Note: the PDK is modified. The flow below ran on IHP SG13G2 with a modified .lib file, in which the cells' delays, pin capacitances and power were randomly rescaled. The results are therefore not those of the original IHP SG13G2. The other PDK files (.lef, .gds, wire RC) are unchanged.

<file path="src/rtl/lsu_pkg.sv">
// lsu_pkg: shared constants and types for the load/store unit.
//   F3_*        RV32I funct3 size/sign codes for loads and stores
//   lsu_state_e FSM state encoding (IDLE, LD_WAIT, RMW_WAIT)
//   WORD_AW_DEF default word-address width (32-word data_memory)
package lsu_pkg;

    localparam int WORD_AW_DEF = 5;

    localparam logic [2:0] F3_B  = 3'b000;
    localparam logic [2:0] F3_H  = 3'b001;
    localparam logic [2:0] F3_W  = 3'b010;
    localparam logic [2:0] F3_BU = 3'b100;
    localparam logic [2:0] F3_HU = 3'b101;

    typedef enum logic [1:0] {
        ST_IDLE     = 2'd0,
        ST_LD_WAIT  = 2'd1,
        ST_RMW_WAIT = 2'd2
    } lsu_state_e;

    // Stores only come in B/H/W; loads add the unsigned B/H forms.
    function automatic logic f3_legal(input logic we, input logic [2:0] f3);
        if (we) return (f3 == F3_B) || (f3 == F3_H) || (f3 == F3_W);
        return (f3 == F3_B) || (f3 == F3_H) || (f3 == F3_W) ||
               (f3 == F3_BU) || (f3 == F3_HU);
    endfunction

endpackage

</file>
<file path="src/rtl/lsu_if.sv">
// lsu_if: bus bundle between execute stage, load/store unit and data_memory.
//   req_*  request from execute (valid/ready handshake)
//   resp_* one-cycle response pulse back to execute
//   mem_*  word-wide data_memory read/write ports
//   slave  = load/store unit view, master = execute + memory view
interface lsu_if #(parameter int WORD_AW = 5);

    logic               req_valid;
    logic               req_ready;
    logic               req_we;
    logic [2:0]         req_funct3;
    logic [31:0]        req_addr;
    logic [31:0]        req_wdata;
    logic               resp_valid;
    logic [31:0]        resp_rdata;
    logic               resp_err;
    logic [WORD_AW-1:0] mem_read_addr;
    logic [WORD_AW-1:0] mem_write_addr;
    logic [31:0]        mem_write_data;
    logic               mem_sw;
    logic [31:0]        mem_read_data;

    modport slave (
        input  req_valid, req_we, req_funct3, req_addr, req_wdata, mem_read_data,
        output req_ready, resp_valid, resp_rdata, resp_err,
               mem_read_addr, mem_write_addr, mem_write_data, mem_sw
    );

    modport master (
        output req_valid, req_we, req_funct3, req_addr, req_wdata, mem_read_data,
        input  req_ready, resp_valid, resp_rdata, resp_err,
               mem_read_addr, mem_write_addr, mem_write_data, mem_sw
    );

endinterface

</file>
<file path="src/rtl/lsu_align.sv">
// lsu_align: combinational byte/half lane handling.
//   i_f3      captured funct3
//   i_off     captured byte offset within the word
//   i_rdata   word read from data_memory
//   i_wdata   low 16 bits of store data
//   o_ld_data sign/zero-extended load result
//   o_st_data read word with the store lane(s) replaced
module lsu_align
    import lsu_pkg::*;
(
    input  logic [2:0]  i_f3,
    input  logic [1:0]  i_off,
    input  logic [31:0] i_rdata,
    input  logic [15:0] i_wdata,
    output logic [31:0] o_ld_data,
    output logic [31:0] o_st_data
);

    logic [7:0]  w_byte;
    logic [15:0] w_half;
    logic        w_signed;

    assign w_byte   = i_rdata[8*i_off +: 8];
    assign w_half   = i_off[1] ? i_rdata[31:16] : i_rdata[15:0];
    // funct3[2] set marks the unsigned (BU/HU) load forms.
    assign w_signed = ~i_f3[2];

    always_comb begin
        o_ld_data = i_rdata;
        case (i_f3[1:0])
            2'b00:   o_ld_data = {{24{w_signed & w_byte[7]}}, w_byte};
            2'b01:   o_ld_data = {{16{w_signed & w_half[15]}}, w_half};
            default: o_ld_data = i_rdata;
        endcase
    end

    always_comb begin
        o_st_data = i_rdata;
        if (i_f3 == F3_B)
            o_st_data[8*i_off +: 8] = i_wdata[7:0];
        else if (i_f3 == F3_H)
            o_st_data[16*i_off[1] +: 16] = i_wdata;
    end

endmodule

</file>
<file path="src/rtl/load_store_unit.sv">
// load_store_unit: RV32I byte-addressed load/store front end for a
// word-wide data_memory with a 1-cycle registered read.
//   clk    rising-edge clock
//   reset  asynchronous, active-low
//   bus    lsu_if.slave: req_* handshake in, resp_* pulse out, mem_* ports
// Latency: SW and errors 1 cycle, loads and SB/SH (read-modify-write) 2.
module load_store_unit
    import lsu_pkg::*;
#(
    parameter int WORD_AW = WORD_AW_DEF
) (
    input  logic  clk,
    input  logic  reset,
    lsu_if.slave  bus
);

    lsu_state_e         r_state, w_next;
    logic [1:0]         r_off;
    logic [2:0]         r_f3;
    logic [15:0]        r_wdata;
    logic [WORD_AW-1:0] r_waddr;
    logic               r_resp_valid;
    logic [31:0]        r_resp_rdata;
    logic               r_resp_err;

    logic               w_idle, w_accept, w_err, w_is_sw, w_misalign;
    logic [WORD_AW-1:0] w_req_waddr;
    logic [31:0]        w_ld_data, w_st_data;
    logic               w_mem_sw;
    logic [31:0]        w_mem_wdata;

    assign w_idle      = (r_state == ST_IDLE);
    assign w_accept    = bus.req_valid & w_idle;
    assign w_req_waddr = bus.req_addr[WORD_AW+1:2];
    assign w_is_sw     = bus.req_we & (bus.req_funct3 == F3_W);

    always_comb begin
        w_misalign = 1'b0;
        case (bus.req_funct3)
            F3_H, F3_HU: w_misalign = bus.req_addr[0];
            F3_W:        w_misalign = (bus.req_addr[1:0] != 2'b00);
            default:     w_misalign = 1'b0;
        endcase
    end

    assign w_err = ~f3_legal(bus.req_we, bus.req_funct3) | w_misalign |
                   (bus.req_addr[31:WORD_AW+2] != '0);

    lsu_align u_align (
        .i_f3      (r_f3),
        .i_off     (r_off),
        .i_rdata   (bus.mem_read_data),
        .i_wdata   (r_wdata),
        .o_ld_data (w_ld_data),
        .o_st_data (w_st_data)
    );

    always_comb begin
        w_next      = r_state;
        w_mem_sw    = 1'b0;
        w_mem_wdata = '0;
        case (r_state)
            ST_IDLE: begin
                if (w_accept && !w_err) begin
                    if (!bus.req_we) begin
                        w_next = ST_LD_WAIT;
                    end else if (w_is_sw) begin
                        // Full-word store goes straight through, no read needed.
                        w_mem_sw    = 1'b1;
                        w_mem_wdata = bus.req_wdata;
                    end else begin
                        w_next = ST_RMW_WAIT;
                    end
                end
            end
            ST_LD_WAIT: w_next = ST_IDLE;
            ST_RMW_WAIT: begin
                w_next      = ST_IDLE;
                w_mem_sw    = 1'b1;
                w_mem_wdata = w_st_data;
            end
            default: w_next = ST_IDLE;
        endcase
    end

    always_ff @(posedge clk or negedge reset) begin
        if (!reset) begin
            r_state      <= ST_IDLE;
            r_off        <= '0;
            r_f3         <= '0;
            r_wdata      <= '0;
            r_waddr      <= '0;
            r_resp_valid <= 1'b0;
            r_resp_rdata <= '0;
            r_resp_err   <= 1'b0;
        end else begin
            r_state <= w_next;
            if (w_accept) begin
                r_off   <= bus.req_addr[1:0];
                r_f3    <= bus.req_funct3;
                r_wdata <= bus.req_wdata[15:0];
                r_waddr <= w_req_waddr;
            end
            // Every non-idle state ends in a response; from IDLE only SW and errors do.
            r_resp_valid <= (w_accept & (w_err | w_is_sw)) | ~w_idle;
            r_resp_err   <= w_accept & w_err;
            r_resp_rdata <= (r_state == ST_LD_WAIT) ? w_ld_data : '0;
        end
    end

    assign bus.req_ready      = w_idle;
    assign bus.resp_valid     = r_resp_valid;
    assign bus.resp_rdata     = r_resp_rdata;
    assign bus.resp_err       = r_resp_err;
    assign bus.mem_read_addr  = w_idle ? w_req_waddr : r_waddr;
    assign bus.mem_write_addr = w_idle ? w_req_waddr : r_waddr;
    assign bus.mem_write_data = w_mem_wdata;
    assign bus.mem_sw         = w_mem_sw;

endmodule
</file>
<file path="src/flat_wrapper.sv">
// flat-port wrapper written by rule: the top's interface ports become plain ports
module load_store_unit_flat import lsu_pkg::*;
#(
    parameter int WORD_AW = WORD_AW_DEF
)
  (clk, reset, bus_req_valid, bus_req_we, bus_req_funct3, bus_req_addr, bus_req_wdata, bus_mem_read_data, bus_req_ready, bus_resp_valid, bus_resp_rdata, bus_resp_err, bus_mem_read_addr, bus_mem_write_addr, bus_mem_write_data, bus_mem_sw);
  lsu_if #(.WORD_AW(WORD_AW)) bus_i ();
  input  logic clk;
  input  logic reset;
  input wire logic [$bits(bus_i.req_valid)-1:0] bus_req_valid;
  input wire logic [$bits(bus_i.req_we)-1:0] bus_req_we;
  input wire logic [$bits(bus_i.req_funct3)-1:0] bus_req_funct3;
  input wire logic [$bits(bus_i.req_addr)-1:0] bus_req_addr;
  input wire logic [$bits(bus_i.req_wdata)-1:0] bus_req_wdata;
  input wire logic [$bits(bus_i.mem_read_data)-1:0] bus_mem_read_data;
  output wire logic [$bits(bus_i.req_ready)-1:0] bus_req_ready;
  output wire logic [$bits(bus_i.resp_valid)-1:0] bus_resp_valid;
  output wire logic [$bits(bus_i.resp_rdata)-1:0] bus_resp_rdata;
  output wire logic [$bits(bus_i.resp_err)-1:0] bus_resp_err;
  output wire logic [$bits(bus_i.mem_read_addr)-1:0] bus_mem_read_addr;
  output wire logic [$bits(bus_i.mem_write_addr)-1:0] bus_mem_write_addr;
  output wire logic [$bits(bus_i.mem_write_data)-1:0] bus_mem_write_data;
  output wire logic [$bits(bus_i.mem_sw)-1:0] bus_mem_sw;
  assign bus_i.req_valid = bus_req_valid;
  assign bus_i.req_we = bus_req_we;
  assign bus_i.req_funct3 = bus_req_funct3;
  assign bus_i.req_addr = bus_req_addr;
  assign bus_i.req_wdata = bus_req_wdata;
  assign bus_i.mem_read_data = bus_mem_read_data;
  assign bus_req_ready = bus_i.req_ready;
  assign bus_resp_valid = bus_i.resp_valid;
  assign bus_resp_rdata = bus_i.resp_rdata;
  assign bus_resp_err = bus_i.resp_err;
  assign bus_mem_read_addr = bus_i.mem_read_addr;
  assign bus_mem_write_addr = bus_i.mem_write_addr;
  assign bus_mem_write_data = bus_i.mem_write_data;
  assign bus_mem_sw = bus_i.mem_sw;
  load_store_unit #(.WORD_AW(WORD_AW)) u_core (.clk(clk), .reset(reset), .bus(bus_i));
endmodule
</file>
<file path="config.mk">
export PLATFORM = ihp-sg13g2
export DESIGN_NAME = load_store_unit_flat
export DESIGN_NICKNAME = d
export VERILOG_FILES = /design/src/rtl/lsu_pkg.sv /design/src/rtl/lsu_if.sv /design/src/rtl/lsu_align.sv /design/src/rtl/load_store_unit.sv /design/src/flat_wrapper.sv
export SDC_FILE = /design/constraint.sdc
export NUM_CORES = 1
export LEC_CHECK = 0
export ABC_AREA = 1
export ABC_CLOCK_PERIOD_IN_PS = 1020
export BUFFER_PORTS_ARGS = -buffer_cell sg13g2_buf_2
export CORE_ASPECT_RATIO = 0.7
export CORE_MARGIN = 20
export CORE_UTILIZATION = 32
export CTS_BUF_LIST = sg13g2_buf_16
export DETAILED_ROUTE_END_ITERATION = 8
export LIB_FILES = /design/modified/sg13g2_stdcell_typ_1p20V_25C.lib
export PLACE_DENSITY_LB_ADDON = 0.3
export SLEW_MARGIN = 10
export SYNTH_ARGS = -nofsm -noshare
export SYNTH_HDL_FRONTEND = slang
export SYNTH_SLANG_ARGS = --single-unit
export TNS_END_PERCENT = 5
</file>
<file path="constraint.sdc">
create_clock -name clk -period 1.02 [get_ports clk]
set_input_delay 0.255 -clock clk [delete_from_list [all_inputs] [get_ports clk]]
set_output_delay 0.255 -clock clk [all_outputs]
set_load 0.02 [all_outputs]
</file>
<file path="ihp-sg13g2_excerpts/config.mk">
# Excerpt of ihp-sg13g2/config.mk
# A value set with ?= is a default, which the design's own settings replace.
export DONT_USE_CELLS += \
sg13g2_lgcp_1 \
sg13g2_sighold \
sg13g2_slgcp_1 \
sg13g2_dfrbp_2
export IO_PLACER_V ?= Metal2
export IO_PLACER_H ?= Metal3
export MIN_ROUTING_LAYER    ?= Metal2
export MAX_ROUTING_LAYER    ?= Metal5
</file>
<file path="ihp-sg13g2_excerpts/tech.lef">
# Excerpt of ihp-sg13g2/lef/sg13g2_tech.lef
LAYER Metal1
  TYPE ROUTING ;
  DIRECTION HORIZONTAL ;
  PITCH 0.42 ;
  WIDTH 0.16 ;
END Metal1
LAYER Metal2
  TYPE ROUTING ;
  DIRECTION VERTICAL ;
  PITCH 0.48 ;
  WIDTH 0.20 ;
END Metal2
LAYER Metal3
  TYPE ROUTING ;
  DIRECTION HORIZONTAL ;
  PITCH 0.42 ;
  WIDTH 0.20 ;
END Metal3
LAYER Metal4
  TYPE ROUTING ;
  DIRECTION VERTICAL ;
  PITCH 0.48 ;
  WIDTH 0.20 ;
END Metal4
LAYER Metal5
  TYPE ROUTING ;
  DIRECTION HORIZONTAL ;
  PITCH 0.42 ;
  WIDTH 0.20 ;
END Metal5
# Excerpt of ihp-sg13g2/lef/sg13g2_stdcell.lef
SITE CoreSite
  CLASS CORE ;
  SIZE 0.48 BY 3.78 ;
END CoreSite
</file>
<file path="ihp-sg13g2_excerpts/setRC.tcl">
# Excerpt of ihp-sg13g2/setRC.tcl
# Resistance in kohm and capacitance in pF, per um of wire. Final timing uses extracted values instead.
set_layer_rc -layer Metal2 -resistance 2.53519E-03 -capacitance 1.69121E-04
set_layer_rc -layer Metal3 -resistance 1.54329E-03 -capacitance 1.82832E-04
set_layer_rc -layer Metal4 -resistance 6.31424E-04 -capacitance 1.66454E-04
set_layer_rc -layer Metal5 -resistance 6.84051E-04 -capacitance 8.57431E-05
set_wire_rc -signal -resistance 2.07259E-03 -capacitance 1.73072E-04
set_wire_rc -clock -resistance 2.48603E-03 -capacitance 1.44812E-04
</file>
<file path="ihp-sg13g2_excerpts/modified/cells.lib">
/* modified .lib (not the original values) */
/* An excerpt, not the whole library; the values are the modified ones that the flow read. It holds,
   for a selection of cell families, the type with the most total area after synthesis of the first
   run. It also covers part of the worst setup path after synthesis of the first run. Some of that
   path's arcs have their delay table, with only the index points near the path's slews and loads.
   Further tables are examples, with their first few index points only. Everything else is left out.
   */
/* /design/modified/sg13g2_stdcell_typ_1p20V_25C.lib (modified) */
library (sg13g2_stdcell_typ_1p20V_25C) {
  delay_model : table_lookup;
  capacitive_load_unit (1,pf);
  leakage_power_unit : "1pW";
  time_unit : "1ns";
  voltage_unit : "1V";
  nom_voltage : 1.2;
  power_lut_template (POWER_7x7ds1) {
    variable_1 : input_transition_time;
    variable_2 : total_output_net_capacitance;
  }
  lu_table_template (TIMING_DELAY_7x7ds1) {
    variable_1 : input_net_transition;
    variable_2 : total_output_net_capacitance;
  }
  power_lut_template (passive_POWER_7x1ds1) {
    variable_1 : input_transition_time;
  }
  cell (sg13g2_a21oi_1) {
    area : 9.072;
    cell_leakage_power : 199.19;
    pin (Y) {
      direction : "output";
      function : "!((A1*A2)+B1)";
      timing () {
        related_pin : "A1";
        timing_sense : negative_unate;
        timing_type : combinational;
        cell_rise (TIMING_DELAY_7x7ds1) {
          index_1 ("0.0186, 0.0966, 0.174");
          index_2 ("0.001, 0.0234, 0.039");
          values ( \
            "0.0431574, 0.164407, 0.247237", \
            "0.066836, 0.194269, 0.277489", \
            "0.0797977, 0.219376, 0.303655" \
          );
        }
      }
    }
    pin (A1) {
      direction : "input";
      capacitance : 0.00340573;
    }
    pin (A2) {
      direction : "input";
      capacitance : 0.00344592;
    }
    pin (B1) {
      direction : "input";
      capacitance : 0.00325247;
    }
  }
  cell (sg13g2_buf_1) {
    area : 7.2576;
    pin (X) {
      direction : "output";
      function : "A";
      timing () {
        related_pin : "A";
        timing_sense : positive_unate;
        timing_type : combinational;
        cell_fall (TIMING_DELAY_7x7ds1) {
          index_1 ("0.0186, 0.0966");
          index_2 ("0.0234, 0.039");
          values ( \
            "0.0895495, 0.118502", \
            "0.117973, 0.146981" \
          );
        }
      }
    }
    pin (A) {
      direction : "input";
      capacitance : 0.00215022;
    }
  }
  cell (sg13g2_buf_2) {
    area : 9.072;
    pin (X) {
      direction : "output";
      function : "A";
      timing () {
        related_pin : "A";
        timing_sense : positive_unate;
        timing_type : combinational;
        cell_fall (TIMING_DELAY_7x7ds1) {
          index_1 ("0.0186, 0.0966");
          index_2 ("0.001, 0.0468, 0.078");
          values ( \
            "0.0506696, 0.101731, 0.130896", \
            "0.0807828, 0.132924, 0.162159" \
          );
        }
      }
    }
    pin (A) {
      direction : "input";
      capacitance : 0.0024883;
    }
  }
  cell (sg13g2_buf_8) {
    area : 23.5872;
    cell_leakage_power : 768.886;
    pin (X) {
      direction : "output";
      function : "A";
    }
    pin (A) {
      direction : "input";
      capacitance : 0.00813749;
    }
  }
  cell (sg13g2_dfrbpq_1) {
    area : 48.9888;
    cell_leakage_power : 571.778;
    pin (Q) {
      direction : "output";
      function : "IQ";
      timing () {
        related_pin : "CLK";
        timing_sense : non_unate;
        timing_type : rising_edge;
        cell_rise (TIMING_DELAY_7x7ds1) {
          index_1 ("0.0186, 0.0966");
          index_2 ("0.001, 0.0234");
          values ( \
            "0.12505, 0.177245", \
            "0.155106, 0.207762" \
          );
        }
      }
    }
    pin (CLK) {
      direction : "input";
      capacitance : 0.00276968;
      internal_power () {
        rise_power (passive_POWER_7x1ds1) {
          index_1 ("0.0186, 0.0966");
          values ( \
            "0.0182272, 0.0175898" \
          );
        }
      }
    }
    pin (D) {
      direction : "input";
      capacitance : 0.00141962;
    }
    pin (RESET_B) {
      direction : "input";
      capacitance : 0.00508666;
    }
    ff (IQ,IQN) {
      clear : "RESET_B'";
      clocked_on : "CLK";
      next_state : "D";
    }
  }
  cell (sg13g2_inv_1) {
    area : 5.4432;
    cell_leakage_power : 85.0543;
    pin (Y) {
      direction : "output";
      function : "!(A)";
      timing () {
        related_pin : "A";
        timing_sense : negative_unate;
        timing_type : combinational;
        cell_rise (TIMING_DELAY_7x7ds1) {
          index_1 ("0.0186, 0.0966, 0.174");
          index_2 ("0.001, 0.0234");
          values ( \
            "0.0135727, 0.056032", \
            "0.02629, 0.0840701", \
            "0.0326431, 0.10628" \
          );
        }
      }
      internal_power () {
        related_pin : "A";
        rise_power (POWER_7x7ds1) {
          index_1 ("0.0186, 0.0966, 0.174");
          index_2 ("0.001, 0.0234");
          values ( \
            "0.00150319, 0.001933", \
            "0.00150274, 0.00169374", \
            "0.00168439, 0.0016386" \
          );
        }
      }
    }
    pin (A) {
      direction : "input";
      capacitance : 0.00298215;
    }
  }
  cell (sg13g2_nand2_1) {
    area : 7.2576;
    cell_leakage_power : 192.552;
    pin (Y) {
      direction : "output";
      function : "!(A*B)";
      timing () {
        related_pin : "B";
        timing_sense : negative_unate;
        timing_type : combinational;
        cell_fall (TIMING_DELAY_7x7ds1) {
          index_1 ("0.0186, 0.0966, 0.174");
          index_2 ("0.001, 0.0234");
          values ( \
            "0.0319054, 0.116639", \
            "0.0543219, 0.150205", \
            "0.0673138, 0.178687" \
          );
        }
      }
    }
    pin (A) {
      direction : "input";
      capacitance : 0.00245304;
    }
    pin (B) {
      direction : "input";
      capacitance : 0.0025314;
    }
  }
  cell (sg13g2_nor2_1) {
    area : 7.2576;
    cell_leakage_power : 123.556;
    pin (Y) {
      direction : "output";
      function : "!(A+B)";
      timing () {
        related_pin : "B";
        timing_sense : negative_unate;
        timing_type : combinational;
        cell_rise (TIMING_DELAY_7x7ds1) {
          index_1 ("0.0186, 0.0966");
          index_2 ("0.001, 0.0234");
          values ( \
            "0.0191396, 0.0906574", \
            "0.0314919, 0.109722" \
          );
        }
      }
      internal_power () {
        related_pin : "B";
        rise_power (POWER_7x7ds1) {
          index_1 ("0.0186, 0.0966");
          index_2 ("0.001, 0.0234");
          values ( \
            "0.0033279, 0.00395035", \
            "0.00320362, 0.00357298" \
          );
        }
      }
    }
    pin (A) {
      direction : "input";
      capacitance : 0.00237173;
    }
    pin (B) {
      direction : "input";
      capacitance : 0.00227687;
    }
  }
  cell (sg13g2_nor3_1) {
    area : 9.072;
    pin (Y) {
      direction : "output";
      function : "!(A+B+C)";
      timing () {
        related_pin : "A";
        timing_sense : negative_unate;
        timing_type : combinational;
        cell_rise (TIMING_DELAY_7x7ds1) {
          index_1 ("0.0186, 0.0966");
          index_2 ("0.001, 0.0234, 0.039");
          values ( \
            "0.041454, 0.148825, 0.222557", \
            "0.0552636, 0.163611, 0.237574" \
          );
        }
      }
    }
    pin (A) {
      direction : "input";
      capacitance : 0.00234856;
    }
    pin (B) {
      direction : "input";
      capacitance : 0.00235736;
    }
    pin (C) {
      direction : "input";
      capacitance : 0.00226103;
    }
  }
  cell (sg13g2_nor4_1) {
    area : 10.8864;
    pin (Y) {
      direction : "output";
      function : "!(A+B+C+D)";
      timing () {
        related_pin : "B";
        timing_sense : negative_unate;
        timing_type : combinational;
        cell_rise (TIMING_DELAY_7x7ds1) {
          index_1 ("0.0186, 0.0966");
          index_2 ("0.001, 0.0234, 0.039");
          values ( \
            "0.0599254, 0.204021, 0.302971", \
            "0.0734589, 0.218218, 0.317492" \
          );
        }
      }
    }
    pin (A) {
      direction : "input";
      capacitance : 0.00232966;
    }
    pin (B) {
      direction : "input";
      capacitance : 0.00234234;
    }
    pin (C) {
      direction : "input";
      capacitance : 0.00231842;
    }
    pin (D) {
      direction : "input";
      capacitance : 0.00220942;
    }
  }
  cell (sg13g2_o21ai_1) {
    area : 9.072;
    cell_leakage_power : 172.23;
    pin (Y) {
      direction : "output";
      function : "!((A1+A2)*B1)";
      timing () {
        related_pin : "A1";
        timing_sense : negative_unate;
        timing_type : combinational;
        cell_rise (TIMING_DELAY_7x7ds1) {
          index_1 ("0.0186, 0.0966, 0.174");
          index_2 ("0.001, 0.0234");
          values ( \
            "0.0634994, 0.212446", \
            "0.0905809, 0.24323", \
            "0.10819, 0.269577" \
          );
        }
      }
    }
    pin (A1) {
      direction : "input";
      capacitance : 0.00370871;
    }
    pin (A2) {
      direction : "input";
      capacitance : 0.00367466;
    }
    pin (B1) {
      direction : "input";
      capacitance : 0.00353059;
    }
  }
}
</file>
(results with the modified .lib)
**Word-level counts from Yosys, hierarchy flattened**

Cells that the tools add are included.

- Shift operators: 5
- Muxes and demuxes: 24
- Reduce and logical (&&, ||, !) cells: 14
- Bitwise logic cells: 13
- Add/subtract/negate cells: 2
- Equality and inequality tests: 10

Operators with widths:

| cell | count |
|---|---|
| $mux 32 | 6 |
| $pmux 32 s2 | 2 |
| $neg 5->34 | 2 |
| $bwmux 32 | 2 |
| $shift 16x34->32 const A | 1 |
| $shift 8x34->32 const A | 1 |
| $shiftx 16x34->32 | 1 |
| $shiftx 8x34->32 | 1 |
| $shiftx 32x6->8 | 1 |
| $reduce_bool 25->1 | 1 |
| $mux 16 | 1 |
| $mux 2 | 4 |
| $and 1x1->1 | 6 |
| $eq 3x1->1 const B | 2 |
| $eq 3x3->1 const B | 2 |
| $logic_not 3->1 | 2 |
| $mux 1 | 6 |
| $mux 5 | 1 |
| $eq 2x1->1 const B | 2 |
| $logic_not 2->1 | 2 |
| $logic_or 1x1->1 | 4 |
| $or 1x1->1 | 4 |
| $pmux 1 s2 | 2 |
| $eq 3x2->1 const B | 1 |
| other kinds (9) | 11 |

- Input port bits: 103
- Logic and storage cells: 76
- Bits in registers: 62

**Depth between registers and ports, before layout**

Gate-level depths: netlist of the first run.

- Depth after elaboration: 13
- Depth in mapped cells: 15

**Hierarchy**

A second synthesis of the first run with hierarchy kept.

- Cell total of the unflattened synthesis: 915
- Area total of the unflattened synthesis: 10068.1 um^2

By module, submodules not included:

| module | instances | cells each | area each (um^2) | seq. area each (um^2) |
|---|---|---|---|---|
| load_store_unit | 1 | 408 | 5909.5 | 3037.3 |
| lsu_align | 1 | 507 | 4158.6 | 0.0 |

**Worst setup path before layout of the first run**

Ideal clock, no wire load.

- Path type: in2out
- Start: in bus_req_addr[11]
- End: out bus_mem_write_data[21]
- Path buffers: 2
- Cell stages on the path: 9
- Data arrival time: 0.706 ns
- Setup slack: 0.059 ns
- Cells stage by stage: nor3_1 > inv_1 > nor2_1 > nand2_1 > buf_2 > buf_1 > nor4_1 > nor2b_2 > inv_1

- Longest elaborated chain between the ends: 6

RTL lines:

| item | RTL line | source |
|---|---|---|
| start: declaration | flat_wrapper.sv:13 | `input wire logic [$bits(bus_i.req_addr)-1:0] bus_req_addr;` |
| $reduce_bool 25->1 | load_store_unit.sv:47 | `(bus.req_addr[31:WORD_AW+2] != '0);` |
| $or 1x1->1 | load_store_unit.sv:46 | `assign w_err = ~f3_legal(bus.req_we, bus.req_funct3) \| w_misalign \|` |
| $logic_not 1->1 | load_store_unit.sv:64 | `if (w_accept && !w_err) begin` |
| $logic_and 1x1->1 | load_store_unit.sv:64 |  |
| $mux 32 | load_store_unit.sv:64 |  |
| $pmux 32 s2 | load_store_unit.sv:62 | `case (r_state)` |
| end: declaration | flat_wrapper.sv:22 | `output wire logic [$bits(bus_i.mem_write_data)-1:0] bus_mem_write_data;` |

No other way between the ends.

**Final worst setup path of the first run**

- Start: reg u_core.r_f3[0]
- End: out bus_mem_write_data[30]

- Longest elaborated chain between the ends: 4
- Elaborated cells on any way between the ends: 5
- Classes of those cells: 1 x eq/ne; 3 x mux; 1 x reduce/logical

RTL lines:

| item | RTL line | source |
|---|---|---|
| start: declaration | load_store_unit.sv:19 | `logic [2:0] r_f3;` |
| start signal: assignment | load_store_unit.sv:100 | `r_f3 <= bus.req_funct3;` |
| $eq 3x1->1 | lsu_align.sv:41 | `else if (i_f3 == F3_H)` |
| $mux 32 | lsu_align.sv:41 |  |
| $mux 32 * | lsu_align.sv:39 | `if (i_f3 == F3_B)` |
| $pmux 32 s2 * | load_store_unit.sv:62 |  |

Every way passes the cells marked *; elsewhere a longest branch is shown, timed or not.

**The excerpt's cells in the synthesized netlist of the first run**

Cells by type:

| cell | count | area of all instances (um^2) |
|---|---|---|
| dfrbpq_1 | 62 | 3037.3 |
| nor2_1 | 304 | 2206.3 |
| inv_1 | 189 | 1028.8 |
| nor3_1 | 96 | 870.9 |
| nor4_1 | 35 | 381.0 |
| a21oi_1 | 30 | 272.2 |
| buf_8 | 11 | 259.5 |
| nand2_1 | 27 | 196.0 |
| buf_1 | 20 | 145.2 |
| buf_2 | 12 | 108.9 |
| o21ai_1 | 1 | 9.1 |
| other types (12) | 138 | 1474.7 |
| total | 925 | 9989.7 |

**Cell delays on the worst setup path before layout of the first run**

Ideal clock, no wire load.

- Path type: in2out
- Arrival at the input port: 0.2550 ns

Arc by arc:

| cell | timing arc | transitions | input transition (ns) | fanout | load capacitance (pF) | cell delay (ns) | output arrival (ns) |
|---|---|---|---|---|---|---|---|
| nor3_1 | A->Y | fall->rise | 0.0000 | 1 | 0.0030 | 0.0479 | 0.3029 |
| inv_1 | A->Y | rise->fall | 0.0415 | 1 | 0.0022 | 0.0191 | 0.3220 |
| nor2_1 | B->Y | fall->rise | 0.0120 | 1 | 0.0026 | 0.0233 | 0.3453 |
| nand2_1 | B->Y | rise->fall | 0.0213 | 1 | 0.0024 | 0.0382 | 0.3835 |
| buf_2 | A->X | fall->fall | 0.0250 | 7 | 0.0153 | 0.0691 | 0.4525 |
| buf_1 | A->X | fall->fall | 0.0304 | 10 | 0.0235 | 0.0940 | 0.5465 |
| nor4_1 | B->Y | fall->rise | 0.0666 | 1 | 0.0046 | 0.0911 | 0.6376 |
| nor2b_2 | A->Y | rise->fall | 0.0764 | 1 | 0.0029 | 0.0203 | 0.6579 |
| inv_1 | A->Y | fall->rise | 0.0126 | 1 | 0.0200 | 0.0476 | 0.7055 |

- Data arrival time: 0.7055 ns
- Data required time: 0.7650 ns
- Setup slack: 0.0595 ns

(results with the modified .lib)
==> summary.md, run 1 <==
| Metric | Value |
|---|---|
| Clk_skew | `5.65 ps` |
| Overflow left after global routing | `0` |
| Die W | `251 um` |
| Clock tree buffer depth | `2` |
| Layout area overhead | `42.9%` |
| Gate Count Post-Synth | `925` |
| Max-slew violations | `0` |
| Total chip power | `12,000 uW` |
| Most frequent cells in the layout | `nor2_1 (295), inv_1 (178), buf_2 (170)` |
| Leak pwr | `2.16 uW` |
| Synth area leaders | `dfrbpq_1 (30%), nor2_1 (22%), inv_1 (10%)` |
| Final net count | `1,333` |
| Num CTS Buffers | `17` |
| GRT Resource Usage Total | `8.36%` |
| R2r setup slk | `90 ps` |
| Placement Setup Slack | `-135 ps` |
| Routed Wire Length | `30,100 um` |
| Outcome | `finished with violations` |
| Hold crit path type | `flop to flop` |
| F_max | `878 MHz` |
| Vias in the first global route | `6,733` |
| Critical path endpoint category | `primary output` |
| First-pass GRT wire length | `44,900 um` |
| Peak supply drop | `22.7 mV` |
| Distinct cells, synth | `23` |
| Via count | `6,331` |
| Min cycle time layout | `1140 ps` |
| WL/cell | `24.4 um` |
| Area leader, netlist | `dfrbpq_1` |
| Crit path arrival time | `880 ps` |
| Maxcap violations | `0` |
| DR iter-0 viols | `247` |
| Sequential share of the synthesized area | `30.4%` |
| Rows | `38` |
| Setup_tns | `-3250 ps` |
| Least-Margin Pin Slew | `219 ps` |
| Area share of the largest cell type after synthesis | `30.4%` |
| HPWL Detailed | `25,200 um` |
| DRC violations left | `0` |
| CTS clk-pin slew, worst paths | `20 ps` |
| Post-Syn Area | `9990 um2` |
| Pin count of the biggest net entering global routing | `17` |
| Post-route worst setup slack | `-119 ps` |
| RSZ-0062 raised after global routing | `true` |
| Slew margin rel. | `91.3%` |
| Initial antenna violation count | `0` |
| Starting density of the core | `33.0%` |
| WP data required | `760 ps` |
| Htree depth | `4` |
| Clock root cell | `buf_16` |
| Power Density | `843 nW/um2` |
| First drt pass iteration count | `4` |
| Flops & latches, synth | `62` |
| Fin crit share | `112%` |
| CP max FO | `8` |
| Routability-driven placement congestion ratio | `0.583` |
| Count of input and output buffers | `180` |
| Final hold slack | `218 ps` |
| Yosys warning total | `1` |
| Drt via density | `5.15` |
| Commonest non-fill, non-tap cell in the layout | `nor2_1` |
| Core area | `30,300 um2` |
| Ant. Diodes | `0` |
| Skew-Pair Late Insertion Delay | `170 ps` |
| Antenna viol nets, final | `0` |
| Final Util | `47.2%` |
| Max-fanout violation count | `1` |
| Io pins | `181` |
| Die Area | `47,200 um2` |
| Die Span Y | `188 um` |
| Total clock sinks | `62` |
| Worst setup SP type | `flop` |
| Setup violations, final | `33` |
| Final Hold Viols | `0` |
| Violated checks | `max-fanout violations, negative setup slack` |
| Syn Nets | `1,028` |
| TritonCTS clock tree | `done` |
| Avg Inst Size Synth | `10.8 um2` |
| Share of layout cells above drive strength 1 | `31.7%` |
| Setup Crit Path Kind | `flop to primary output` |
| # Taps | `0` |
critical path: stages (launching register included):
cell	delay, ps
dfrbpq_2	150
inv_2	20
nor2_2	60
inv_8	20
nor2_2	60
inv_8	20
nor2_2	70
buf_8	90
nor2_1	20
nor3_2	50
nor2b_2	20
inv_2	10
nor2b_2	50
inv_2	20
buf_8	60
final cells by class:
class | instances | area (um2)
Sequential cell | 62 | 3040
Fill cell | 1936 | 16000
Timing Repair Buffer | 339 | 3760
Multi-Input combinational cell | 597 | 5410
Clock inverter | 2 | 10.9
Clock buffer | 17 | 771
Inverter | 213 | 1280
stage by stage:
stage	instances	area (um2)
detailed placement	1198	12400
finish	1230	14300
CTS	1231	14000
floorplan	925	9990
global placement	1198	12400
global route	1230	14300
where the power goes:
part | internal, uW | switching (uW)
clock | 4120 | 922
sequential | 5580 | 41.6
combinational | 755 | 615
total | 10500 | 1580
kinds of logic (layout without fill, tap and decap cells):
| logic type | after synthesis | in the layout | share of synthesized area [%] |
|---|---|---|---|
| compound gates | 42 | 42 | 4.01 |
| buf+inv | 266 | 571 | 19.0 |
| flops | 62 | 62 | 30.4 |
| simple gates | 555 | 555 | 46.6 |
timing repair:
action / CTS / global route
endpoints found under the setup margin: 39 / 41
gates resized for setup: 92 / 40
setup buffers: 14 / 4
pin swaps: 10 / 12
hold buffers: 0 / 0
sequential cells by signal (all words and copies together), names as in the netlist:
register and flops:
u_core.r_waddr 5, u_core.r_f3 3, u_core.r_state 2, u_core.bus.resp_err 1
u_core.r_off 2, u_core.bus.resp_rdata 32, u_core.r_wdata 16, u_core.bus.resp_valid 1
cells in the mapped netlist:
cell / number
inv_4: 5
nand2_2: 2
nor2_2: 8
buf_1: 20
nor2b_2: 10
inv_1: 189
inv_2: 17
o21ai_1: 1
nand2b_1: 1
buf_2: 12
a21oi_1: 30
nor3_2: 10
inv_8: 2
nor4_1: 35
nor2_1: 304
nor4_2: 2
nor2b_1: 60
nor3_1: 96
buf_4: 10
dfrbpq_1: 62
buf_8: 11
nand2_1: 27
a22oi_1: 11
metal layers:
| layer | routed length, um | part of all wire, % | up-vias | track usage [%] |
|---|---|---|---|---|
| Metal5 | 0 | 0 | - | 0 |
| Metal4 | 562 | 1.9 | 0 | 0 |
| Metal3 | 14900 | 49 | 89 | 15.3 |
| Metal2 | 14600 | 49 | 2816 | 18.3 |
| Metal1 | - | - | 3426 | - |
path summary, 6_finish.rpt:
check,startpoint,to,depth (start not counted)
max in group asynchronous,reset,u_core.r_waddr[3]$_DFFE_PN0P_,3
worst min register to register,u_core.r_waddr[1]$_DFFE_PN0P_,u_core.r_waddr[1]$_DFFE_PN0P_,2
worst max-delay path,u_core.r_f3[0]$_DFFE_PN0P_,bus_mem_write_data[30],14
worst max register to register,u_core.r_f3[0]$_DFFE_PN0P_,u_core.bus.resp_rdata[0]$_DFF_PN0_,14
worst min-delay path,u_core.r_waddr[1]$_DFFE_PN0P_,u_core.r_waddr[1]$_DFFE_PN0P_,2
min in group asynchronous,reset,u_core.r_wdata[6]$_DFFE_PN0P_,1
No activity file was read; power rests on OpenSTA's default activity.
==> run 2: changes to the inputs <==
--- a/config.mk
+++ b/config.mk
@@ -8,10 +8,11 @@
 export ABC_AREA = 1
 export ABC_CLOCK_PERIOD_IN_PS = 1020
 export BUFFER_PORTS_ARGS = -buffer_cell sg13g2_buf_2
-export CORE_ASPECT_RATIO = 0.7
+export CORE_ASPECT_RATIO = 0.6
 export CORE_MARGIN = 20
 export CORE_UTILIZATION = 32
 export CTS_BUF_LIST = sg13g2_buf_16
+export CTS_CLUSTER_DIAMETER = 30
 export DETAILED_ROUTE_END_ITERATION = 8
 export LIB_FILES = /design/modified/sg13g2_stdcell_typ_1p20V_25C.lib
 export PLACE_DENSITY_LB_ADDON = 0.3
(results with the modified .lib)
==> run 2 against run 1 <==
Effect of this change:
- the flow still finishes with violations (max-fanout violations, negative setup slack)
- count of clock-buffer cells in the layout stayed put
- critical path depth is 1 lower
- critical endpoint is now bus_mem_write_data[4]
- global-route usage is 0.11 points lower
- largest power group unchanged
- sequential power hardly changed
- non-clock buffer count is 9 lower
- wire length is 0.86% higher
- worst hold slack worse by 0.91 ps
- cell count is 0.73% lower
- combinational power hardly changed
- core utilization is 0.81 points higher
- highest routed layer is now Metal5
==> summary.md, run 2 (synthesized netlist as in run 1, its figures left out) <==
| Metric | Value |
|---|---|
| Via count | `6,284` |
| First-pass GRT wire length | `44,500 um` |
| Rows | `35` |
| Final net count | `1,324` |
| Critical path origin | `bus_req_funct3[0]` |
| # Taps | `0` |
| F_max | `870 MHz` |
| Commonest non-fill, non-tap cell in the layout | `nor2_1` |
| Fin crit share | `113%` |
| Setup_tns | `-3790 ps` |
| Die Span Y | `177 um` |
| GRT Resource Usage Total | `8.25%` |
| Least-Margin Pin Slew | `237 ps` |
| Die W | `268 um` |
| Critical path endpoint category | `primary output` |
| Clk_skew | `8.20 ps` |
| Count of input and output buffers | `180` |
| Skew-Pair Late Insertion Delay | `170 ps` |
| Pin count of the biggest net entering global routing | `17` |
| Area after detailed placement | `12,300 um2` |
| Num CTS Buffers | `17` |
| DR iter-0 viols | `303` |
| Layout area overhead | `44.5%` |
| CTS clk-pin slew, worst paths | `20 ps` |
| Starting density of the core | `33.2%` |
| Final hold slack | `217 ps` |
| Slew margin rel. | `90.5%` |
| Hold-fix buffers, CTS | `0` |
| Htree depth | `4` |
| Max-slew violations | `0` |
| Hold crit path type | `flop to flop` |
| RSZ-0062 raised after global routing | `true` |
| Power Density | `834 nW/um2` |
| Crit path arrival time | `890 ps` |
| Ant. Diodes | `0` |
| Core area | `30,100 um2` |
| Clock root cell | `buf_16` |
| Setup Crit Path Kind | `input port to primary output` |
| Clock tree buffer depth | `2` |
| Filler cells | `1,948` |
| Most frequent cells in the layout | `nor2_1 (295), buf_2 (171), inv_1 (167)` |
| Total chip power | `12,000 uW` |
| WP data required | `760 ps` |
| Routed Wire Length | `30,300 um` |
| First drt pass iteration count | `5` |
| Die Area | `47,400 um2` |
| Min-Delay Startpoint | `u_core.r_waddr[1]$_DFFE_PN0P_` |
| Initial antenna violation count | `0` |
| Setup violations, final | `33` |
| Worst R2R Start | `u_core.r_f3[0]$_DFFE_PN0P_` |
| Worst setup SP type | `input port` |
| Antenna viol nets, final | `0` |
| DRC violations left | `0` |
| Vias in the first global route | `6,599` |
| Drt via density | `5.15` |
| Max-fanout violation count | `1` |
| Min cycle time layout | `1150 ps` |
| Final Hold Viols | `0` |
| Peak supply drop | `13.4 mV` |
| Overflow left after global routing | `0` |
| WL/cell | `24.8 um` |
| Routability-driven placement congestion ratio | `0.575` |
| CP max FO | `7` |
| Io pins | `181` |
| Leak pwr | `2.10 uW` |
| Violated checks | `max-fanout violations, negative setup slack` |
| Max reg flops | `32` |
| Final cell count without fillers | `1,221` |
| Total clock sinks | `62` |
| HPWL Detailed | `25,300 um` |
| Maxcap violations | `0` |
| Post-route worst setup slack | `-130 ps` |
| Share of layout cells above drive strength 1 | `34.9%` |
| TritonCTS clock tree | `done` |
| Placed cell count | `1,194` |
| Post-layout instance area | `14,400 um2` |
| Outcome | `finished with violations` |
==> run 2: cell types whose count changed in the layout (fill, tap and decap cells not counted), moves of 11 or more <==
cell / before / now
nor3_2: 31 / 46
nor2b_1: 42 / 31
inv_2: 29 / 40
inv_1: 178 / 167
nor3_1: 75 / 60
buf_1: 100 / 87
nor2b_2: 28 / 39
==> run 2: cell type report <==
cell class              count  area (um2)  area share [%]
flip-flops and latches     62        3040            21.1
inverters                 213        1300            8.99
clock buffers              17         771            5.34
multi-input cells         597        5520            38.3
clock inverters             2        10.9          0.0754
repair buffers            330        3790            26.2
==> run 2: final timing paths <==
check / endpoint / slack, ps / cells after the start
max: bus_mem_write_data[4] / -130 / 13
min: u_core.r_waddr[1]$_DFFE_PN0P_ / 220 / 2
max reg2reg: u_core.bus.resp_rdata[6]$_DFF_PN0_ / 90 / 11
min reg2reg: u_core.r_waddr[1]$_DFFE_PN0P_ / 220 / 2
max in group asynchronous: u_core.r_wdata[12]$_DFFE_PN0P_ / 480 / 2
min in group asynchronous: u_core.r_wdata[4]$_DFFE_PN0P_ / 300 / 1
==> run 2: worst max-delay path, stage by stage <==
cell and delay (ps):
buf_2 60, buf_1 50, inv_1 30, nor3_1 20, nor2_1 30, nand2_2 40
buf_8 70, buf_4 60, buf_2 70, nor4_1 100, nor2b_2 30, inv_2 20
buf_8 50
==> run 2: through the flow <==
step,util (%),worst slack [ps]
floorplan,-,59.5
global placement,40.8,-157
detailed placement,40.8,-208
CTS,46.3,-143
global route,48.0,-197
finish,48.0,-130
==> run 2: metal layers <==
metal	global-route usage [%]	up-vias	wire, um
Metal4	0	2	655
Metal1	-	3413	-
Metal2	17.8	2746	14600
Metal3	15.4	123	15000
Metal5	0	-	48
==> run 2: where the power goes <==
group / switching, uW / internal, uW
logic: 628 / 763
clock network: 909 / 4120
registers: 43.9 / 5580
total: 1580 / 10500
==> run 2: what timing repair did <==
item	in CTS	in global routing
gates cloned	0	0
setup endpoints to repair	39	38
pin swaps	19	10
setup buffers	7	1
gates resized for setup	108	78
==> run 3: changes to the inputs <==
--- a/config.mk
+++ b/config.mk
@@ -8,6 +8,8 @@
 export ABC_AREA = 1
 export ABC_CLOCK_PERIOD_IN_PS = 1020
 export BUFFER_PORTS_ARGS = -buffer_cell sg13g2_buf_2
+export CELL_PAD_IN_SITES_DETAIL_PLACEMENT = 1
+export CELL_PAD_IN_SITES_GLOBAL_PLACEMENT = 1
 export CORE_ASPECT_RATIO = 0.6
 export CORE_MARGIN = 20
 export CORE_UTILIZATION = 32
(results with the modified .lib)
==> run 3 against run 2 <==
Effect of this change:
- the run still ends with max-fanout violations, negative setup slack unresolved
- maximum frequency grew 1.1%
- flip-flop and latch count is the same
- worst setup slack gained 12 ps
- core utilization shrank 0.11 points
- global-route usage grew 0.63 points
==> summary.md, run 3 (synthesized netlist as in run 1, its figures left out) <==
| Metric | Value |
|---|---|
| First drt pass iteration count | `5` |
| Rows | `35` |
| Gate power share | `11.5%` |
| Final Hold Viols | `0` |
| Top cell by count, worst path | `nor2_2` |
| Setup violations, final | `33` |
| TritonCTS clock tree | `done` |
| Maxcap violations | `0` |
| # Taps | `0` |
| Area after detailed placement | `12,400 um2` |
| Power Density | `837 nW/um2` |
| Clock tree buffer depth | `2` |
| Clock network power share | `41.9%` |
| Final Util | `47.8%` |
| Skew-Pair Late Insertion Delay | `170 ps` |
| Drt via density | `5.08` |
| Setup_tns | `-3310 ps` |
| Leak pwr | `1.90 uW` |
| P_int | `10,400 uW` |
| First-pass GRT wire length | `48,200 um` |
| Overflow left after global routing | `0` |
| RSZ-0062 raised after global routing | `true` |
| Violated checks | `max-fanout violations, negative setup slack` |
| HPWL Detailed | `27,400 um` |
| Clk_skew | `10.3 ps` |
| CTS clk-pin slew, worst paths | `20 ps` |
| Critical Path Slowest Stage Cell | `dfrbpq_2` |
| GRT Resource Usage Total | `8.88%` |
| Io pins | `181` |
| Commonest non-fill, non-tap cell in the layout | `nor2_1` |
| Outcome | `finished with violations` |
| Die W | `268 um` |
| Peak supply drop | `14.7 mV` |
| Most frequent cells in the layout | `nor2_1 (281), inv_1 (177), buf_2 (173)` |
| Slew margin rel. | `91.0%` |
| Vias in the first global route | `6,973` |
| NetSw | `1610 uW` |
| R2r setup slk | `80 ps` |
| Critical path endpoint category | `primary output` |
| Fin crit share | `112%` |
| Core area | `30,100 um2` |
| Pin count of the biggest net entering global routing | `17` |
| Post-route worst setup slack | `-118 ps` |
| Max reg flops | `32` |
| CP cell instances | `inv_2 > nor2_2 > inv_8 > nor2_2 > inv_8 > nor2_2 > buf_8 > nor2_1 > nor3_2 > nor2b_2 > inv_2 > nor2b_2 > inv_1 > buf_8` |
| WP data required | `760 ps` |
| Max incr delay on CP | `150 ps` |
| WL/cell | `26.6 um` |
| DR iter-0 viols | `224` |
| Htree depth | `4` |
| Worst setup SP type | `flop` |
| Share of layout cells above drive strength 1 | `34.0%` |
| Max-fanout violation count | `1` |
| Sw Ratio | `13.4%` |
| Setup Crit Path Kind | `flop to primary output` |
| Least-Margin Pin Slew | `225 ps` |
| Total clock sinks | `62` |
| Post-layout instance area | `14,400 um2` |
| Ant. Diodes | `0` |
| Min cycle time layout | `1140 ps` |
| Final net count | `1,324` |
| Die Span Y | `177 um` |
| Hold-fix buffers, CTS | `0` |
| Count of input and output buffers | `180` |
| CP max FO | `6` |
| F_max | `879 MHz` |
| Via count | `6,200` |
| Flop pwr share | `46.6%` |
| Layout area overhead | `44.2%` |
| Hold crit path type | `input port to flop` |
| Clock root cell | `buf_16` |
| Starting density of the core | `33.2%` |
| Antenna viol nets, final | `0` |
| Max-slew violations | `0` |
| Initial antenna violation count | `0` |
| Num CTS Buffers | `17` |
| Routability-driven placement congestion ratio | `0.560` |
| DRC violations left | `0` |
| Die Area | `47,400 um2` |
| Final cell count without fillers | `1,221` |
| Total chip power | `12,100 uW` |
| Routed Wire Length | `32,500 um` |
| Crit path arrival time | `880 ps` |
| Placed cell count | `1,191` |
-- run 3: final timing paths --
kind | cells after the start | end | startpoint
worst max-delay path | 14 | bus_mem_write_data[26] | u_core.r_f3[0]$_DFFE_PN0P_
worst min-delay path | 3 | u_core.r_state[1]$_DFFE_PN0P_ | bus_req_we
worst max register to register | 11 | u_core.bus.resp_rdata[6]$_DFF_PN0_ | u_core.r_f3[0]$_DFFE_PN0P_
worst min register to register | 2 | u_core.r_waddr[1]$_DFFE_PN0P_ | u_core.r_waddr[1]$_DFFE_PN0P_
max in group asynchronous | 2 | u_core.r_wdata[12]$_DFFE_PN0P_ | reset
min in group asynchronous | 1 | u_core.bus.resp_err$_DFF_PN0_ | reset
-- run 3: worst max-delay path: cells and delay by family, from the launching register on --
family	cells	cell delay (ps)
flip-flops	1	150
AND/OR/NAND/NOR	7	310
buffers and inverters	7	240
-- run 3: metal layers --
| layer | vias to the layer above | global-route usage [%] | wire length [um] |
|---|---|---|---|
| Metal5 | - | 0 | 0 |
| Metal3 | 31 | 15.6 | 15400 |
| Metal1 | 3411 | - | - |
| Metal4 | 0 | 0 | 314 |
| Metal2 | 2758 | 20.5 | 16900 |
-- run 3: final cells by class --
type	count	area, um2
Fill cell	2263	15700
Multi-Input combinational cell	597	5550
Timing Repair Buffer	330	3740
Sequential cell	62	3050
Inverter	213	1280
Clock buffer	17	771
Clock inverter	2	10.9
-- run 3: stage by stage --
| stage | setup slack, ps | hold slack [ps] |
|---|---|---|
| 2_1_floorplan | 59.5 | 206 |
| 3_3_place_gp | -169 | 215 |
| 3_5_place_dp | -204 | 216 |
| 4_1_cts | -139 | 191 |
| 5_1_grt | -200 | 187 |
| 6_report | -118 | 213 |
-- run 3: power by group through the flow --
stage          clock [uW]  combinational [uW]  sequential (uW)
2_1_floorplan           0                 738             5630
3_3_place_gp            0                1260             5640
3_5_place_dp            0                1290             5640
4_1_cts              5090                1360             5620
5_1_grt              5170                1500             5620
6_report             5050                1380             5620
-- run 3: timing repair --
| action | in CTS | in global routing |
|---|---|---|
| setup buffers | 10 | 1 |
| gates resized for setup | 114 | 43 |
| pin swaps | 18 | 7 |
| setup endpoints to repair | 41 | 41 |
